[config.mk]
export PLATFORM = ihp-sg13g2
export DESIGN_NAME = adder_bist_flat
export DESIGN_NICKNAME = d
export VERILOG_FILES = /design/src/rtl/adder_bist_if.sv /design/src/rtl/adder_bist.sv /design/src/flat_wrapper.sv
export SDC_FILE = /design/constraint.sdc
export NUM_CORES = 1
export LEC_CHECK = 0
export BUFFER_PORTS_ARGS = -buffer_cell sg13g2_buf_2
export CORE_ASPECT_RATIO = 1.2
export CORE_MARGIN = 20
export CORE_UTILIZATION = 55
export DETAILED_ROUTE_END_ITERATION = 6
export PLACE_DENSITY = 0.88
export SYNTH_ARGS = -nofsm -noshare
export SYNTH_HDL_FRONTEND = slang
export SYNTH_SLANG_ARGS = --single-unit
[constraint.sdc]
create_clock -name clk -period 1.5 [get_ports clk]
set_clock_uncertainty 0.05 [all_clocks]
set_input_delay 0.075 -clock clk [delete_from_list [all_inputs] [get_ports clk]]
set_output_delay 0.075 -clock clk [all_outputs]
set_load 0.005 [all_outputs]
[src/rtl/adder_bist_if.sv]
// Bus between the adder BIST initiator and its surroundings: run control,
// operands out to the adder, results back, and the status/report outputs.
interface adder_bist_if #(
  parameter int WIDTH = 4
);
  logic               start;
  logic [WIDTH-1:0]   op_a;
  logic [WIDTH-1:0]   op_b;
  logic               op_cin;
  logic [WIDTH-1:0]   dut_sum;
  logic               dut_cout;
  logic               busy;
  logic               done;
  logic               pass;
  logic [7:0]         err_count;
  logic [8:0]         vec_count;
  logic [7:0]         first_fail_idx;
  logic [2*WIDTH:0]   first_fail_vec;

  // BIST side: drives operands and status, samples start and adder results
  modport master (
    input  start, dut_sum, dut_cout,
    output op_a, op_b, op_cin, busy, done, pass,
           err_count, vec_count, first_fail_idx, first_fail_vec
  );

  // Environment side: pins plus the adder under test
  modport slave (
    output start, dut_sum, dut_cout,
    input  op_a, op_b, op_cin, busy, done, pass,
           err_count, vec_count, first_fail_idx, first_fail_vec
  );
endinterface

[src/rtl/adder_bist.sv]
// Built-in self-test initiator for the ripple-carry adder: LFSR-driven
// operands, settle wait, compare against a golden sum, report results.
module adder_bist #(
  parameter int          WIDTH      = 4,
  parameter int          NVEC       = 256,
  parameter int          SETTLE_CYC = 1,
  parameter logic [15:0] SEED       = 16'hACE1
) (
  input  logic         clk,
  input  logic         rst,
  adder_bist_if.master bus
);

  localparam int CW = (SETTLE_CYC < 2) ? 1 : $clog2(SETTLE_CYC + 1);

  typedef enum logic [2:0] {IDLE, DRIVE, SETTLE, CHECK, DONE} state_e;

  // Field order gives the {cin, b, a} packing used for first_fail_vec
  typedef struct packed {
    logic             cin;
    logic [WIDTH-1:0] b;
    logic [WIDTH-1:0] a;
  } vec_t;

  state_e        state_q, state_d;
  logic [15:0]   lfsr_q, lfsr_d;
  vec_t          op_q, op_d;
  logic [CW-1:0] cnt_q, cnt_d;
  logic [7:0]    err_q, err_d;
  logic [8:0]    vec_q, vec_d;
  logic [7:0]    ffi_q, ffi_d;
  vec_t          ffv_q, ffv_d;

  logic [WIDTH:0] golden;
  logic [8:0]     vec_inc;
  logic [15:0]    lfsr_step;
  logic           busy, done, pass;

  // Next-state, datapath updates and status decode
  always_comb begin
    state_d = state_q;
    lfsr_d  = lfsr_q;
    op_d    = op_q;
    cnt_d   = cnt_q;
    err_d   = err_q;
    vec_d   = vec_q;
    ffi_d   = ffi_q;
    ffv_d   = ffv_q;

    // Golden sum uses the registered operands, i.e. exactly what the adder sees
    golden    = {1'b0, op_q.a} + {1'b0, op_q.b} + {{WIDTH{1'b0}}, op_q.cin};
    vec_inc   = vec_q + 9'd1;
    // x^16+x^14+x^13+x^11+1, shift left, feedback into bit 0
    lfsr_step = {lfsr_q[14:0], lfsr_q[15] ^ lfsr_q[13] ^ lfsr_q[12] ^ lfsr_q[10]};

    busy = (state_q == DRIVE) || (state_q == SETTLE) || (state_q == CHECK);
    done = (state_q == DONE);
    pass = done && (err_q == 8'd0);

    case (state_q)
      IDLE, DONE: begin
        // Restart from DONE reuses the seed, so every run is identical
        if (bus.start) begin
          lfsr_d  = SEED;
          err_d   = 8'd0;
          vec_d   = 9'd0;
          ffi_d   = 8'd0;
          ffv_d   = '0;
          state_d = DRIVE;
        end
      end
      DRIVE: begin
        op_d.a   = lfsr_q[WIDTH-1:0];
        op_d.b   = lfsr_q[2*WIDTH-1:WIDTH];
        op_d.cin = lfsr_q[15];
        cnt_d    = CW'(SETTLE_CYC);
        state_d  = SETTLE;
      end
      SETTLE: begin
        cnt_d = cnt_q - CW'(1);
        if (cnt_q <= CW'(1)) state_d = CHECK;
      end
      CHECK: begin
        if ({bus.dut_cout, bus.dut_sum} != golden) begin
          if (err_q != 8'hFF) err_d = err_q + 8'd1;
          // err_q stays nonzero once set, so zero marks the first failure
          if (err_q == 8'd0) begin
            ffi_d = vec_q[7:0];
            ffv_d = op_q;
          end
        end
        vec_d   = vec_inc;
        lfsr_d  = lfsr_step;
        state_d = (vec_inc == 9'(NVEC)) ? DONE : DRIVE;
      end
      default: state_d = IDLE;
    endcase
  end

  // FSM state register
  always_ff @(posedge clk) begin
    if (rst) state_q <= IDLE;
    else     state_q <= state_d;
  end

  // Datapath and report registers
  always_ff @(posedge clk) begin
    if (rst) begin
      lfsr_q <= 16'd0;
      op_q   <= '0;
      cnt_q  <= '0;
      err_q  <= 8'd0;
      vec_q  <= 9'd0;
      ffi_q  <= 8'd0;
      ffv_q  <= '0;
    end else begin
      lfsr_q <= lfsr_d;
      op_q   <= op_d;
      cnt_q  <= cnt_d;
      err_q  <= err_d;
      vec_q  <= vec_d;
      ffi_q  <= ffi_d;
      ffv_q  <= ffv_d;
    end
  end

  assign bus.op_a           = op_q.a;
  assign bus.op_b           = op_q.b;
  assign bus.op_cin         = op_q.cin;
  assign bus.busy           = busy;
  assign bus.done           = done;
  assign bus.pass           = pass;
  assign bus.err_count      = err_q;
  assign bus.vec_count      = vec_q;
  assign bus.first_fail_idx = ffi_q;
  assign bus.first_fail_vec = ffv_q;

endmodule

[src/flat_wrapper.sv]
// flat-port wrapper written by rule: the top's interface ports become plain ports
module adder_bist_flat 
#(
  parameter int          WIDTH      = 4,
  parameter int          NVEC       = 256,
  parameter int          SETTLE_CYC = 1,
  parameter logic [15:0] SEED       = 16'hACE1
)
  (clk, rst, bus_start, bus_dut_sum, bus_dut_cout, bus_op_a, bus_op_b, bus_op_cin, bus_busy, bus_done, bus_pass, bus_err_count, bus_vec_count, bus_first_fail_idx, bus_first_fail_vec);
  adder_bist_if #(.WIDTH(WIDTH)) bus_i ();
  input  logic clk;
  input  logic rst;
  input wire logic [$bits(bus_i.start)-1:0] bus_start;
  input wire logic [$bits(bus_i.dut_sum)-1:0] bus_dut_sum;
  input wire logic [$bits(bus_i.dut_cout)-1:0] bus_dut_cout;
  output wire logic [$bits(bus_i.op_a)-1:0] bus_op_a;
  output wire logic [$bits(bus_i.op_b)-1:0] bus_op_b;
  output wire logic [$bits(bus_i.op_cin)-1:0] bus_op_cin;
  output wire logic [$bits(bus_i.busy)-1:0] bus_busy;
  output wire logic [$bits(bus_i.done)-1:0] bus_done;
  output wire logic [$bits(bus_i.pass)-1:0] bus_pass;
  output wire logic [$bits(bus_i.err_count)-1:0] bus_err_count;
  output wire logic [$bits(bus_i.vec_count)-1:0] bus_vec_count;
  output wire logic [$bits(bus_i.first_fail_idx)-1:0] bus_first_fail_idx;
  output wire logic [$bits(bus_i.first_fail_vec)-1:0] bus_first_fail_vec;
  assign bus_i.start = bus_start;
  assign bus_i.dut_sum = bus_dut_sum;
  assign bus_i.dut_cout = bus_dut_cout;
  assign bus_op_a = bus_i.op_a;
  assign bus_op_b = bus_i.op_b;
  assign bus_op_cin = bus_i.op_cin;
  assign bus_busy = bus_i.busy;
  assign bus_done = bus_i.done;
  assign bus_pass = bus_i.pass;
  assign bus_err_count = bus_i.err_count;
  assign bus_vec_count = bus_i.vec_count;
  assign bus_first_fail_idx = bus_i.first_fail_idx;
  assign bus_first_fail_vec = bus_i.first_fail_vec;
  adder_bist #(.WIDTH(WIDTH), .NVEC(NVEC), .SETTLE_CYC(SETTLE_CYC), .SEED(SEED)) u_core (.clk(clk), .rst(rst), .bus(bus_i));
endmodule
==> Word-level counts from Yosys, hierarchy flattened <==
Index checks and enable logic that the tools add are counted.
{ "word_totals": {"ff_bits": 62, "latchBits": 0, "ram_bits": 0, "romBits": 0, "input_bits": 8, "out_inout_bits": 46, "word_cells": 56, "n_memories": 0} }
{ "op_classes": {"n_addsub": 4, "multipliers": 0, "n_div": 0, "magnitude_cmp": 0, "eq_ne": 11, "shift": 0, "mux": 17, "bitwise": 3, "n_reduce_logical": 10} }
{ "ops": {"columns": ["cell", "n"], "rows": [
  ["two-way mux 8 bit", 5],
  ["one-hot mux 9 bit (2 select lines)", 2],
  ["one-hot mux 16 bit (2 select lines)", 1],
  ["one-hot mux 8 bit (2 select lines)", 2],
  ["two-way mux 9 bit", 3],
  ["two-way mux 16 bit", 1],
  ["one-hot mux 3 bit (4 select lines)", 1],
  ["adder 9 x 1 -> 9 bit (second input constant)", 1],
  ["== test 9 bit (second input constant)", 1],
  ["adder 8 x 1 -> 8 bit (second input constant)", 1],
  ["zero test 8 bit", 1],
  ["inequality test 2 bit (second input constant)", 4],
  ["inequality test 8 bit (second input constant)", 1],
  ["AND reduction 4 bit", 2],
  ["== test 3 x 2 -> 1 bit (second input constant)", 2],
  ["two-way mux 3 bit", 2],
  ["adder 4 x 4 -> 5 bit", 1],
  ["adder 5 x 1 -> 5 bit", 1],
  ["inequality test 5 bit", 1],
  ["== test 3 x 1 -> 1 bit (second input constant)", 1],
  ["== test 3 bit (second input constant)", 1],
  ["zero test 3 bit", 1],
  ["bitwise XOR 1 bit", 3],
  ["logical OR 1 bit", 2],
  ["4 further kinds", 4]
]} }

==> Logic depth before layout (Yosys ltp) <==
Gate-level depths: netlist of the first run.
{ "depth": {"word_depth": 5, "ltp_mapped": 9, "mapped_depth_nobuf": 7} }

==> Worst setup path after synthesis of the first run <==
OpenSTA, ideal clock, no wires.
{ "synth_timing": {"kind": "register to register", "startpoint": "register u_core.op_q (netlist bit u_core.bus.op_b[3])", "endpoint": "register u_core.ffv_q (netlist bit u_core.bus.first_fail_vec[6])", "setup_ps": 127, "arrival_ps": 1241, "required_ps": 1323, "path_slack_ps": 83, "path_stages_with_launch": 10, "n_path_buf": 2, "period_less_slack_ps": 1417, "cell_sequence": "dfrbpq_1 xnor2_1 xnor2_1 mux2_1 nand3_1 a221oi_1 or4_1 buf_8 buf_8 o21ai_1"} }
{ "synth_via": {"elab_chain_cells": 5} }
{ "synth_rtl": {"columns": ["element", "line_no", "source"], "rows": [
  ["start: declaration", "adder_bist.sv:27", "vec_t op_q, op_d;"],
  ["start signal: assignment", "adder_bist.sv:118", "op_q <= op_d;"],
  ["adder 4 x 4 -> 5 bit", "adder_bist.sv:51", "golden = {1'b0, op_q.a} + {1'b0, op_q.b} + {{WIDTH{1'b0}}, op_q.cin};"],
  ["adder 5 x 1 -> 5 bit", "adder_bist.sv:51", null],
  ["inequality test 5 bit", "adder_bist.sv:84", "if ({bus.dut_cout, bus.dut_sum} != golden) begin"],
  ["inequality test 2 bit (no line)", null, null],
  ["AND reduction 4 bit (no line)", null, null],
  ["end signal: assignment", "adder_bist.sv:123", "ffv_q <= ffv_d;"],
  ["end: declaration", "adder_bist.sv:32", "vec_t ffv_q, ffv_d;"]
]} }
Every way passes these cells.
A chain may end at the register's enable or synchronous reset.

==> Worst setup path in the final report of the first run <==
{ "layout_timing": {"startpoint": "register u_core.op_q (netlist bit u_core.bus.op_b[3])", "endpoint": "register u_core.err_q[1], in the netlist u_core.bus.err_count[1]"} }
{ "layout_via": {"elab_chain_cells": 5} }
{ "layout_rtl": {"columns": ["element", "line_no", "source"], "rows": [
  ["adder 4 x 4 -> 5 bit", "adder_bist.sv:51", null],
  ["adder 5 x 1 -> 5 bit", "adder_bist.sv:51", null],
  ["inequality test 5 bit", "adder_bist.sv:84", null],
  ["inequality test 2 bit (no line)", null, null],
  ["AND reduction 4 bit (no line)", null, null],
  ["end signal: assignment", "adder_bist.sv:120", "err_q <= err_d;"],
  ["end: declaration", "adder_bist.sv:29", "logic [7:0] err_q, err_d;"]
]} }
Every way passes these cells.

==> results of run 1 <==
## what timing repair did
item,CTS,global route
hold endpoints to repair,3,0
cloned,0,0
hold buffers,2,0
pin swaps,17,13
setup endpoints to repair,23,27
setup buffers,6,3
gates resized for setup,6,5
## per-layer routing
metal	routed length, microns	up-vias
Metal1	-	1667
Metal2	7750	1501
Metal3	4460	166
Metal4	947	2
Metal5	18	-
## area by class of cell
cell class                 count  area, sq um  area share (%)
clock inverter                 2         10.9           0.141
tie                           62          450            5.82
timing repair buffer         126         1110            14.3
sequential                    62         3040            39.4
inverter                      31          169            2.18
clock buffer                  17          392            5.07
multi-input combinational    265         2550            33.1
## sequential cells by signal (all words and copies together), names as in the netlist
register	count
u_core.bus.vec_count	9
u_core.state_q	3
u_core.bus.op_a	4
u_core.bus.op_cin	1
u_core.bus.err_count	8
u_core.bus.first_fail_vec	9
u_core.lfsr_q	16
u_core.bus.op_b	4
u_core.bus.first_fail_idx	8
## kinds of logic (layout without fill, tap and decap cells)
kind of cell | after synthesis | count (layout) | synth area share [%]
AO/OA/AOI/OAI | 116 | 116 | 19.3
XOR/XNOR | 11 | 11 | 2.69
buffers and inverters | 53 | 176 | 6.17
flip-flops | 62 | 62 | 51.2
multiplexers | 3 | 3 | 0.917
other | 1 | 62 | 0.122
AND/OR/NAND/NOR | 135 | 135 | 19.7
## path summary, 6_finish.rpt
kind / from / end / slack, ns / cells after the start
hold / removal: bus_dut_cout / u_core.bus.err_count[0] / 0.25 / 8
hold reg to reg: u_core.lfsr_q[5] / u_core.bus.op_b[1] / 0.26 / 2
setup reg to reg: u_core.bus.op_b[3] / u_core.bus.err_count[1] / -0.21 / 11
setup / recovery: u_core.bus.op_b[3] / u_core.bus.err_count[1] / -0.21 / 11
## worst max-delay path: cells and delay by family (launching register included)
family / cells / cell delay, ns
AO/OA/AOI/OAI: 3 / 0.43
XOR/XNOR: 2 / 0.28
buffers and inverters: 4 / 0.47
flip-flops: 1 / 0.19
AND/OR/NAND/NOR: 2 / 0.20
## cell usage in the layout (no fill, tap or decap), drive strengths merged, types with 5 or more instances in the layout
cell	Yosys	final
a21o	7	7
a21oi	30	30
a221oi	7	7
a22oi	13	13
buf	22	141
dfrbpq	62	62
inv	31	33
nand2	37	37
nand3	11	11
nor2	33	33
nor2b	23	23
nor3	7	7
o21ai	59	59
or3	5	5
or4	5	5
tiehi	1	62
xnor2	8	8
## power groups by stage
stage | Sequential [mW] | Clock [mW] | Combinational [mW]
global placement | 2.44 | 0 | 0.543
detailed placement | 2.44 | 0 | 0.575
finish | 2.42 | 1.26 | 0.611
floorplan | 2.44 | 0 | 0.364
CTS | 2.42 | 1.28 | 0.590
global route | 2.43 | 1.35 | 0.672
==> impl_metrics.env, run 1 <==
export IMPL_dr_total_vias=3336
export IMPL_power_density_nw_per_um2=556
export IMPL_dp_cells=536
export IMPL_grtUsagemetal3_pct=10.6
export IMPL_final_core_util_pct=74.5
export IMPL_insertion_delay_ns=0.33
export IMPL_synthFlopType="dfrbpq_1"
export IMPL_ant_nets=0
export IMPL_drv_cap=0
export IMPL_syn_to_final_growth_pct=30.1
export IMPL_post_route_drc_count=0
export IMPL_ys_ff_latch=62
export IMPL_synth_commonest_cells="dfrbpq_1 (62), o21ai_1 (59), nand2_1 (37)"
export IMPL_synth_area_sq_um=5940
export IMPL_crit_type="flop to flop"
export IMPL_final_setup_worst_slack_ns=-0.212
export IMPL_synth_area_leaders="dfrbpq_1 (51%), o21ai_1 (9.0%), nand2_1 (4.5%), a21oi_1 (4.4%), nor2_1 (4.0%)"
export IMPL_ioPinCount=54
export IMPL_tightest_slew_ns=0.255
export IMPL_cts_buffers=17
export IMPL_violations="fanout limit, setup timing"
export IMPL_pwr_share_seq_pct=56.4
export IMPL_final_cell_area_sq_um=7730
export IMPL_portBuffers=53
export IMPL_first_pass_iters=4
export IMPL_preCtsSetupSlack_ns=-0.116
export IMPL_drv_fanout=1
export IMPL_grtUsagemetal4_pct=0.763
export IMPL_yosysTopAreaCell="dfrbpq_1"
export IMPL_antenna_found_initial=0
export IMPL_wl_per_cell_microns=23.3
export IMPL_start_util_pct=57.3
export IMPL_cts_root_buf="buf_4"
export IMPL_taps=0
export IMPL_seq_area_frac_synth_pct=51.2
export IMPL_startpoint_type="flop"
export IMPL_status="finished, violations left"
export IMPL_final_setup_viol_count=25
export IMPL_arrival_ns=1.88
export IMPL_core_area_sq_um=10400
export IMPL_worstPathMaxFanout=4
export IMPL_hold_viol=0
export IMPL_leakage_nw=217
export IMPL_num_rows=29
export IMPL_dieWidth_microns=135
export IMPL_crit_path_end_kind="flop"
export IMPL_use_metal2_pct=26.5
export IMPL_switching_power_mw=0.906
export IMPL_synth_cells=381
export IMPL_cpMaxStageDelayCell="a221oi_1"
export IMPL_peakVddDrop_v=0.00577
export IMPL_diodes=0
export IMPL_drive_gt1_share_pct=15.8
export IMPL_synthDistinctLibCells=29
export IMPL_min_period_ns=1.71
export IMPL_nFillCells=437
export IMPL_required_ns=1.67
export IMPL_drv_slew=0
export IMPL_grt_pass1_wl_mm=20.7
export IMPL_cts_max_path_buffers=2
export IMPL_slew_headroom_pct=89.8
export IMPL_rsz0062_at_grt="true"
export IMPL_cts_tree="done"
export IMPL_grt_pass1_vias=3144
export IMPL_die_area_sq_um=20700
export IMPL_fin_crit_sh_pct=114
export IMPL_wl_mm=13.2
export IMPL_tns_ns=-3.52
export IMPL_place_area_sq_um=7170
export IMPL_netlist_area_leader_share_pct=51.2
export IMPL_routed_via_density=5.90
export IMPL_critPathMaxStageDelay_ns=0.21
export IMPL_first_iter_violations=300
export IMPL_final_nets=573
export IMPL_crit_chain="xnor2_1 > xnor2_1 > buf_1 > nor4_2 > o21ai_1 > buf_1 > a221oi_1 > buf_2 > buf_2 > or2_1 > a21o_1"
export IMPL_grt_total_usage_pct=8.98
export IMPL_overflow=0
export IMPL_grt_busiest_layer="Metal2"
export IMPL_clkTransAtPathRegs_ns=0.03
export IMPL_max_freq_mhz=584
export IMPL_die_h_microns=154
export IMPL_hold_path_class="input port to flop"
export IMPL_pwr_share_comb_pct=14.2
export IMPL_p_clk_share_pct=29.4
export IMPL_p_int_mw=3.39
export IMPL_yosysMostFrequentCell="dfrbpq_1"
export IMPL_cts_sinks=62
export IMPL_grt_start_max_net_pins=17
export IMPL_gp_congestion=0.461
export IMPL_dp_hpwl_mm=9.85
export IMPL_fin_cells=565
export IMPL_finalPower_mw=4.30
export IMPL_swShare_pct=21.1
export IMPL_h_tree_depth=4
export IMPL_yosysWarnings=1
export IMPL_avgSynthCellArea_sq_um=15.6
export IMPL_hold_slack_ns=0.253
(Power assumes the default switching activity.)
==> run 2: changes to the inputs <==
- CORE_ASPECT_RATIO: 1.2 -> 1.75
- CORE_UTILIZATION: 55 -> 35
- PLACE_DENSITY: 0.88 -> 0.63
==> run 2 against run 1 <==
Net effect:
- the run still ends with fanout limit, setup timing unresolved
- sequential cell count is the same
- maximum frequency grew 3.3%
- total power grew 20%
- routed wire length shrank 8.5%
- largest cell class unchanged
==> impl_metrics.env, run 2 (synthesis gave the netlist of run 1 again) <==
export IMPL_wl_mm=12.1
export IMPL_path_buf_inv=4
export IMPL_hold_viol=0
export IMPL_largest_reg_flops=16
export IMPL_wl_metal2_mm=6.83
export IMPL_slew_headroom_pct=89.7
export IMPL_overflow=0
export IMPL_start_util_pct=36.5
export IMPL_syn_to_final_growth_pct=36.7
export IMPL_startpoint_type="flop"
export IMPL_drive_gt1_share_pct=16.6
export IMPL_crit_type="flop to flop"
export IMPL_max_freq_mhz=604
export IMPL_gp_congestion=0.502
export IMPL_p_int_mw=4.18
export IMPL_cp_top_family="compound AO/OA/AOI/OAI gates"
export IMPL_hold_path_class="input port to flop"
export IMPL_top_layer="Metal5"
export IMPL_final_setup_worst_slack_ns=-0.157
export IMPL_tightest_slew_ns=0.258
export IMPL_post_route_drc_count=0
export IMPL_grt_pass1_wl_mm=19.2
export IMPL_cts_buffers=17
export IMPL_leakage_nw=556
export IMPL_fin_crit_sh_pct=110
export IMPL_mostFrequentLayoutCells="tiehi (62), o21ai_1 (59), dfrbpq_1 (59), buf_2 (56), buf_1 (55)"
export IMPL_die_h_microns=212
export IMPL_wl_metal3_mm=4.66
export IMPL_ioPinCount=54
export IMPL_antenna_found_initial=0
export IMPL_peakVddDrop_v=0.00646
export IMPL_h_tree_depth=4
export IMPL_drv_fanout=1
export IMPL_first_pass_iters=4
export IMPL_insertion_delay_ns=0.29
export IMPL_finalPower_mw=5.16
export IMPL_p_clk_share_pct=42.0
export IMPL_grt_pass1_vias=3118
export IMPL_rsz0062_at_grt="true"
export IMPL_cts_root_buf="buf_8"
export IMPL_switching_power_mw=0.979
export IMPL_violations="fanout limit, setup timing"
export IMPL_pwr_share_seq_pct=47.0
export IMPL_dp_cells=535
export IMPL_dieWidth_microns=138
export IMPL_cts_tree="done"
export IMPL_min_period_ns=1.66
export IMPL_num_rows=44
export IMPL_portBuffers=53
export IMPL_dr_total_vias=3024
export IMPL_dp_hpwl_mm=9.83
export IMPL_layout_commonest_cell="tiehi"
export IMPL_wl_per_cell_microns=21.5
export IMPL_swShare_pct=19.0
export IMPL_final_nets=568
export IMPL_required_ns=1.62
export IMPL_fin_cells=560
export IMPL_rrSetupSlack_ns=-0.16
export IMPL_worstPathMaxFanout=6
export IMPL_diodes=0
export IMPL_grt_total_usage_pct=5.89
export IMPL_grt_start_max_net_pins=17
export IMPL_power_density_nw_per_um2=636
export IMPL_status="finished, violations left"
export IMPL_nFillCells=972
export IMPL_die_area_sq_um=29400
export IMPL_metal4_wirelength_microns=553
export IMPL_arrival_ns=1.77
export IMPL_final_setup_viol_count=24
export IMPL_first_iter_violations=159
export IMPL_crit_path_end_kind="flop"
export IMPL_largest_register="u_core.lfsr_q"
export IMPL_routed_via_density=5.40
export IMPL_drv_cap=0
export IMPL_cts_sinks=62
export IMPL_drv_slew=0
export IMPL_crit_chain="xnor2_1 > xnor2_1 > buf_1 > nor4_2 > o21ai_1 > a221oi_1 > buf_8 > buf_1 > buf_8 > or4_1 > a21oi_1"
export IMPL_ant_nets=0
export IMPL_clkTransAtPathRegs_ns=0.03
export IMPL_pwr_share_comb_pct=11.1
export IMPL_taps=0
export IMPL_cts_max_path_buffers=2
export IMPL_core_area_sq_um=16300
export IMPL_cpMaxStageDelayCell="a221oi_1"
export IMPL_critPathMaxStageDelay_ns=0.26
==> run 2: changes by cell type in the layout (fill, tap and decap cells not counted), sizes merged <==
cell         previous run  this run
buf                   141       137
dlygate4sd3             2         1
==> run 2: metal layers <==
| metal | track usage [%] | vias up |
|---|---|---|
| Metal3 | 8.36 | 74 |
| Metal4 | 0.174 | 2 |
| Metal1 | - | 1657 |
| Metal5 | 0 | - |
| Metal2 | 16.0 | 1291 |
==> run 2: final cells by class <==
| class | count | area, sq um | share of cell area, % |
|---|---|---|---|
| tie cells | 62 | 450 | 5.55 |
| flip-flops and latches | 62 | 3040 | 37.5 |
| multi-input cells | 265 | 2570 | 31.6 |
| inverters | 31 | 169 | 2.08 |
| clock buffers | 17 | 749 | 9.24 |
| repair buffers | 121 | 1130 | 13.9 |
| clock inverters | 2 | 10.9 | 0.134 |
==> run 2: metrics by stage <==
step | util, % | hold WS [ns] | TNS [ns] | setup WS (ns) | area [sq um]
after floorplan | - | 0.163 | 0 | 0.0827 | 6380
after global placement | 44.3 | 0.227 | -2.89 | -0.154 | 7210
after detailed placement | 44.3 | 0.233 | -3.38 | -0.189 | 7210
after CTS | 49.4 | 0.0258 | -3.67 | -0.179 | 8040
after global routing | 49.8 | 0.0225 | -5.61 | -0.256 | 8110
final | 49.8 | 0.0355 | -3.18 | -0.157 | 8110
==> run 2: timing repair <==
action | CTS | global route
setup buffers | 2 | 4
endpoints found under the hold margin | 1 | 0
hold buffers | 1 | 0
gates cloned | 0 | 0
pin swaps | 2 | 11
endpoints found under the setup margin | 25 | 27
resized for setup | 6 | 11
==> run 2: worst paths after layout <==
kind                           start                       to  cells past startpoint
hold reg to reg     u_core.lfsr_q[5]       u_core.bus.op_b[1]                      2
setup / recovery  u_core.bus.op_b[3]  u_core.bus.err_count[2]                     11
setup reg to reg  u_core.bus.op_b[3]  u_core.bus.err_count[2]                     11
hold / removal                   rst  u_core.bus.err_count[5]                      3
==> run 2: tightest hold or removal path, cell delays in order <==
cell and delay [ns]:
buf_2 0.10, a21oi_1 0.08, and3_1 0.09
==> run 2: power by group through the flow <==
stage / clock, mW / sequential (mW) / combinational [mW]
floorplan: 0 / 2.44 / 0.364
global placement: 0 / 2.44 / 0.555
detailed placement: 0 / 2.44 / 0.562
CTS: 2.21 / 2.42 / 0.570
global route: 2.28 / 2.43 / 0.656
finish: 2.16 / 2.42 / 0.572
